--- src/rtl/spi_response_arbiter_pkg.sv ---
// Shared types and constants for the SPI read-response arbiter.
package spi_response_arbiter_pkg;

  localparam int unsigned CountWidth          = 4;
  localparam logic [7:0]  DefaultStatusOpcode = 8'hDC;

  typedef enum logic [2:0] {
    StIdle,
    StArbitrate,
    StGranted,
    StNoResp,
    StStatus
  } arb_state_e;

  function automatic logic [CountWidth-1:0] sat_inc(input logic [CountWidth-1:0] value);
    return (&value) ? value : value + 1'b1;
  endfunction

endpackage

--- src/rtl/spi_priority_encoder.sv ---
// Lowest-index-wins encoder with any/multiple flags for the response arbiter.
module spi_priority_encoder
  import spi_response_arbiter_pkg::*;
#(
  parameter int unsigned NUM_REQUESTERS = 4
) (
  input  logic [NUM_REQUESTERS-1:0]         valid_i,
  output logic [$clog2(NUM_REQUESTERS)-1:0] index_o,
  output logic                              any_valid_o,
  output logic                              multiple_valid_o
);

  localparam int unsigned IdxW = $clog2(NUM_REQUESTERS);

  always_comb begin
    index_o = '0;
    // Walk downwards so the lowest set bit is the last one written.
    for (int i = int'(NUM_REQUESTERS) - 1; i >= 0; i--) begin
      if (valid_i[i]) begin
        index_o = IdxW'(i);
      end
    end
    any_valid_o      = |valid_i;
    // Clearing the lowest set bit leaves something only if two or more were set.
    multiple_valid_o = |(valid_i & (valid_i - NUM_REQUESTERS'(1)));
  end

endmodule

--- src/rtl/spi_response_arbiter.sv ---
// Grants one responder per SPI transaction, forwards its byte and answers a status opcode.
module spi_response_arbiter
  import spi_response_arbiter_pkg::*;
#(
  parameter int unsigned NUM_REQUESTERS = 4,
  parameter int unsigned TIMEOUT_CYCLES = 16,
  parameter logic [7:0]  STATUS_OPCODE  = DefaultStatusOpcode
) (
  input  logic                        clock_in,
  input  logic                        reset_n_in,
  input  logic [7:0]                  opcode_in,
  input  logic                        opcode_valid_in,
  input  logic [8*NUM_REQUESTERS-1:0] response_in,
  input  logic [NUM_REQUESTERS-1:0]   response_valid_in,
  output logic [7:0]                  response_out,
  output logic                        response_valid_out,
  output logic                        conflict_out
);

  localparam int unsigned IdxW       = $clog2(NUM_REQUESTERS);
  localparam logic [7:0]  TimeoutVal = 8'(TIMEOUT_CYCLES);

  arb_state_e            state_q;
  logic [IdxW-1:0]       grant_q;
  logic [7:0]            timer_q;
  logic [CountWidth-1:0] conflict_cnt_q;
  logic [CountWidth-1:0] miss_cnt_q;
  logic                  opcode_valid_prev_q;

  logic [IdxW-1:0] enc_index;
  logic            enc_any;
  logic            enc_multiple;
  logic            start;
  logic [7:0]      resp_bytes [NUM_REQUESTERS];

  always_comb begin
    for (int i = 0; i < int'(NUM_REQUESTERS); i++) begin
      resp_bytes[i] = response_in[8*i +: 8];
    end
  end

  assign start = opcode_valid_in & ~opcode_valid_prev_q;

  spi_priority_encoder #(
    .NUM_REQUESTERS(NUM_REQUESTERS)
  ) u_encoder (
    .valid_i         (response_valid_in),
    .index_o         (enc_index),
    .any_valid_o     (enc_any),
    .multiple_valid_o(enc_multiple)
  );

  always_ff @(posedge clock_in or negedge reset_n_in) begin
    if (!reset_n_in) begin
      state_q             <= StIdle;
      grant_q             <= '0;
      timer_q             <= '0;
      conflict_cnt_q      <= '0;
      miss_cnt_q          <= '0;
      response_out        <= '0;
      response_valid_out  <= 1'b0;
      conflict_out        <= 1'b0;
      // Treat the line as already high so a transaction in flight across reset is not a start.
      opcode_valid_prev_q <= 1'b1;
    end else begin
      opcode_valid_prev_q <= opcode_valid_in;
      if (state_q != StIdle && !opcode_valid_in) begin
        state_q            <= StIdle;
        response_out       <= '0;
        response_valid_out <= 1'b0;
        if (state_q == StStatus) begin
          conflict_cnt_q <= '0;
          miss_cnt_q     <= '0;
          conflict_out   <= 1'b0;
        end
      end else begin
        case (state_q)
          StIdle: begin
            response_out       <= '0;
            response_valid_out <= 1'b0;
            if (start) begin
              if (opcode_in == STATUS_OPCODE) begin
                state_q            <= StStatus;
                response_out       <= {miss_cnt_q, conflict_cnt_q};
                response_valid_out <= 1'b1;
              end else begin
                state_q <= StArbitrate;
                timer_q <= '0;
              end
            end
          end
          StArbitrate: begin
            if (enc_any) begin
              state_q            <= StGranted;
              grant_q            <= enc_index;
              response_out       <= resp_bytes[enc_index];
              response_valid_out <= 1'b1;
              if (enc_multiple) begin
                conflict_cnt_q <= sat_inc(conflict_cnt_q);
                conflict_out   <= 1'b1;
              end
            end else begin
              timer_q <= timer_q + 8'd1;
              if (timer_q + 8'd1 == TimeoutVal) begin
                miss_cnt_q <= sat_inc(miss_cnt_q);
                state_q    <= StNoResp;
              end
            end
          end
          StGranted: begin
            response_out       <= resp_bytes[grant_q];
            response_valid_out <= response_valid_in[grant_q];
          end
          StNoResp: begin
            response_out       <= '0;
            response_valid_out <= 1'b0;
          end
          StStatus: begin
            // Snapshot taken on entry is held for the whole transaction.
          end
          default: begin
            state_q            <= StIdle;
            response_out       <= '0;
            response_valid_out <= 1'b0;
          end
        endcase
      end
    end
  end

endmodule

--- config.mk ---
export PLATFORM = asap7
export DESIGN_NAME = spi_response_arbiter
export DESIGN_NICKNAME = d
export VERILOG_FILES = /design/src/rtl/spi_response_arbiter_pkg.sv /design/src/rtl/spi_priority_encoder.sv /design/src/rtl/spi_response_arbiter.sv
export SDC_FILE = /design/constraint.sdc
export NUM_CORES = 1
export LEC_CHECK = 0
export BUFFER_PORTS_ARGS = -buffer_cell BUFx3_ASAP7_75t_R
export CAP_MARGIN = 0
export CELL_PAD_IN_SITES_DETAIL_PLACEMENT = 1
export CELL_PAD_IN_SITES_GLOBAL_PLACEMENT = 2
export CORE_AREA = 1 1 11.9 13.2
export CORNER = TC
export DETAILED_ROUTE_END_ITERATION = 10
export DIE_AREA = 0 0 12.9 14.2
export PLACE_DENSITY_LB_ADDON = 0.1
export REMOVE_ABC_BUFFERS = 1
export SYNTH_ARGS = -nofsm -noshare
export SYNTH_HDL_FRONTEND = slang
export SYNTH_SLANG_ARGS = --single-unit
export TNS_END_PERCENT = 10
--- constraint.sdc ---
# times in ps, capacitances in fF
create_clock -name clock_in -period 256 [get_ports clock_in]
set_input_delay 51.2 -clock clock_in [delete_from_list [all_inputs] [get_ports clock_in]]
set_output_delay 51.2 -clock clock_in [all_outputs]
set_load 5 [all_outputs]
==> impl_metrics.py <==
metrics = {
    "placed_design": {
        "place.detailed.hpwl_um": 847,
        "dpl_cell_area_um2": 50.9,
        "finalWeightedCongestion": 0.514,
        "io_buffer_count": 56,
    },
    "critical_path": {
        "critPathRequiredTime_ps": 306,
        "critPathMaxFanout": 7,
        "startpoint_type": "flip-flop",
        "cell_at_the_slowest_stage_of_the_critical_path": "DFFASRHQNx1_ASAP7_75t_R",
        "worst-setup-path-type": "flip-flop to flip-flop",
        "crit_chain": "AND3x2 > BUFx6f > AND3x1 > AOI22x1 > AND2x2 > OR3x1",
        "crit_path_end_kind": "flip-flop",
        "max_stage_delay_ps": 76,
        "critical_path_arrival_ps": 313,
        "critical_path.top_delay_family": "simple AND/OR/NAND/NOR gates",
        "critical_path.n_buffers_inverters": 1,
    },
    "cts": {
        "htree_levels": 2,
        "cts.root.buffer_cell": "BUFx4_ASAP7_75t_R",
        "cts_max_path_buffers": 2,
        "cts_tree": "built",
        "clock_network_latency_to_the_later_pin_of_the_worst_skew_pair_ps": 56,
        "cts_inserted_buffers": 5,
        "path_clk_slew_ps": 22,
        "cts_num_sinks": 32,
    },
    "global_routing": {
        "overall_fraction_of_global_route_tracks_in_use_pct": 7.33,
        "wire_length_of_the_first_global_routing_pass_um": 1700,
        "grt_max_degree": 33,
        "global_route.overflow_total": 0,
        "grt_pass1_vias": 3535,
    },
    "layout": {
        "layout.cells.most_common": "BUFx3_ASAP7_75t_R",
        "final_layout_size_suffix_gt1_share_pct": 39.5,
        "most-common-layout-cells": "BUFx3_ASAP7_75t_R, AO21x1_ASAP7_75t_R, INVx1_ASAP7_75t_R",
        "final_design_area_no_fill_um2": 52.6,
        "num-nets-final": 492,
        "fillCellCount": 848,
        "diodes": 0,
        "area_delta_synth_final_pct": 37.6,
    },
    "flow_run": {
        "number_of_max_capacitance_violations_reported": 0,
    },
    "floorplanning": {
        "core_um2": 129,
        "initial_core_util_pct": 29.7,
        "dieWidth_um": 12.9,
        "boundaryPins": 57,
        "core.rowCount": 44,
        "floorplan.die_area_um2": 183,
        "die_h_um": 14.2,
    },
    "logic_synthesis": {
        "ys_ff_latch": 32,
        "post_synth_inst_count": 312,
        "asyncSetResetFlopFracSynth_pct": 100,
        "ys_seq_area_share_pct": 31.7,
        "synthesis.area_per_instance_um2": 0.123,
        "synth_area_um2": 38.2,
        "synth_flop_cell": "DFFASRHQNx1_ASAP7_75t_R",
        "synthDistinctLibCells": 27,
        "yosys_warnings": 1,
    },
    "drt": {
        "routed_wl_um": 1090,
        "routed_via_density": 6.62,
        "antenna_left": 0,
        "drc_errors": 0,
        "wire_per_inst_um": 2.04,
        "detailedRoute.firstPassIterationCount": 4,
        "routed-via-count": 3537,
        "initialDrtViolationCount": 62,
    },
    "timing": {
        "finalHoldViolCount": 0,
        "fmax_mhz": 3810,
        "final_period_minus_worst_setup_slack_ps": 263,
        "min_setup_slack_post_route_ps": -6.60,
        "final-max-slew-violation-count": 0,
        "unrepaired_setup_endpoints_after_global_routing": "true",
        "finalSetupViolations": 17,
        "fin_skew_ps": 3.32,
        "timing.final.crit_share_pct": 103,
        "timing.max_slew.rel_slack_pct": 65.3,
        "tightestPinTransition_ps": 111,
    },
    "power": {
        "p_leak_nw": 46.6,
        "power-per-cell-area_nw_per_um2": 15600,
        "finalPower_mw": 0.824,
        "max-vdd-ir-drop_mv": 5.58,
    },
    "worst_hold_path": {
        "hold_class": "primary input to asynchronous set/reset pin",
    },
    "outcome": {
        "failed_checks": "setup timing",
        "run_status": "finished, violations left",
    },
}
[kinds of logic after synthesis]
family,count (synthesis),synth area share [%]
AO/OA/AOI/OAI,111,33.2
adder cells (fa/ha/maj),1,0.343
buffers and inverters,59,8.62
flip-flops,32,31.7
other,1,0.114
AND/OR/NAND/NOR,108,26.0
[sequential cells by signal, summed over array words and instances (netlist names)]
register             count
opcode_valid_prev_q      1
response_valid_out       1
miss_cnt_q               4
grant_q                  2
state_q                  3
timer_q                  8
conflict_cnt_q           4
response_out             8
conflict_out             1
[final cells by class]
class / count / area [um^2] / share of cell area, %
multi-input cells: 220 / 22.8 / 43.4
inverters: 37 / 1.66 / 3.16
repair buffers: 117 / 10.9 / 20.8
tie cells: 32 / 1.40 / 2.66
well taps: 88 / 2.57 / 4.88
clock buffers: 8 / 1.09 / 2.08
flip-flops and latches: 32 / 12.1 / 23.0
[stage by stage]
stage / hold WS, ps / setup TNS, ps / cells / util, % / setup WS [ps]
floorplan: 24.5 / -465 / 321 / - / -45.6
global placement: 65.7 / -520 / 521 / 39.5 / -45.8
detailed placement: 66.0 / -545 / 521 / 39.5 / -47.4
CTS: 5.70 / -116 / 529 / 40.4 / -10.0
global route: 4.85 / -183 / 534 / 40.8 / -13.2
finish: 4.65 / -57.9 / 534 / 40.8 / -6.60
[repair_timing]
action	in CTS	in global routing
hold endpoints to repair	0	0
hold buffers	0	0
pin swaps	5	5
setup buffers	0	5
endpoints found under the setup margin	25	27
gates resized for setup	6	4
[routing by layer]
layer / vias up / wire length (um) / GRT usage, %
M6: 0 / 0 / 0
M1: 1375 / - / -
M5: 0 / 48 / 1.97
M3: 123 / 558 / 15.8
M7: - / 0 / 0
M2: 1997 / 431 / 16.0
M4: 42 / 49 / 1.60
[worst register-to-register path: cells and delay by family, from the launching register on]
| family | cells | stage delay (ps) |
|---|---|---|
| simple gates | 4 | 133 |
| buf+inv | 1 | 21 |
| flops | 1 | 76 |
| compound gates | 1 | 27 |
[worst paths after layout]
check                      slack, ps  cells past startpoint                  end               from
hold reg to reg                   65                      1    conflict_cnt_q[3]  conflict_cnt_q[3]
max in group asynchronous        195                      1  opcode_valid_prev_q         reset_n_in
setup / recovery                  -7                      6           timer_q[3]         state_q[2]
min in group clock_in             23                      2  opcode_valid_prev_q    opcode_valid_in
hold / removal                     5                      1           timer_q[6]         reset_n_in
setup reg to reg                  -7                      6           timer_q[3]         state_q[2]
[cell usage after synthesis, types with 5 or more instances]
cell type / n / area share, %
AO21x1_ASAP7_75t_R: 49 / 11
INVx1_ASAP7_75t_R: 37 / 4.2
AND3x1_ASAP7_75t_R: 32 / 7.3
DFFASRHQNx1_ASAP7_75t_R: 32 / 32
BUFx2_ASAP7_75t_R: 21 / 4.0
AND2x2_ASAP7_75t_R: 18 / 4.1
AOI22x1_ASAP7_75t_R: 17 / 6.5
NOR2x1_ASAP7_75t_R: 14 / 3.2
OA21x2_ASAP7_75t_R: 11 / 2.9
AND4x1_ASAP7_75t_R: 10 / 2.7
OA211x2_ASAP7_75t_R: 10 / 3.0
OR4x1_ASAP7_75t_R: 9 / 2.4
AOI221x1_ASAP7_75t_R: 8 / 4.3
NAND2x1_ASAP7_75t_R: 8 / 1.8
OR3x1_ASAP7_75t_R: 6 / 1.4
AO32x1_ASAP7_75t_R: 5 / 1.5
OR5x1_ASAP7_75t_R: 5 / 1.5
[where the power goes]
part / internal, mW / leakage (nW) / switching [mW]
registers: 0.168 / 5.20 / 0.0305
logic: 0.239 / 40.0 / 0.251
clock network: 0.0808 / 1.45 / 0.0546
total: 0.488 / 46.6 / 0.336
Note: power is estimated with default switching activity, not from simulation.
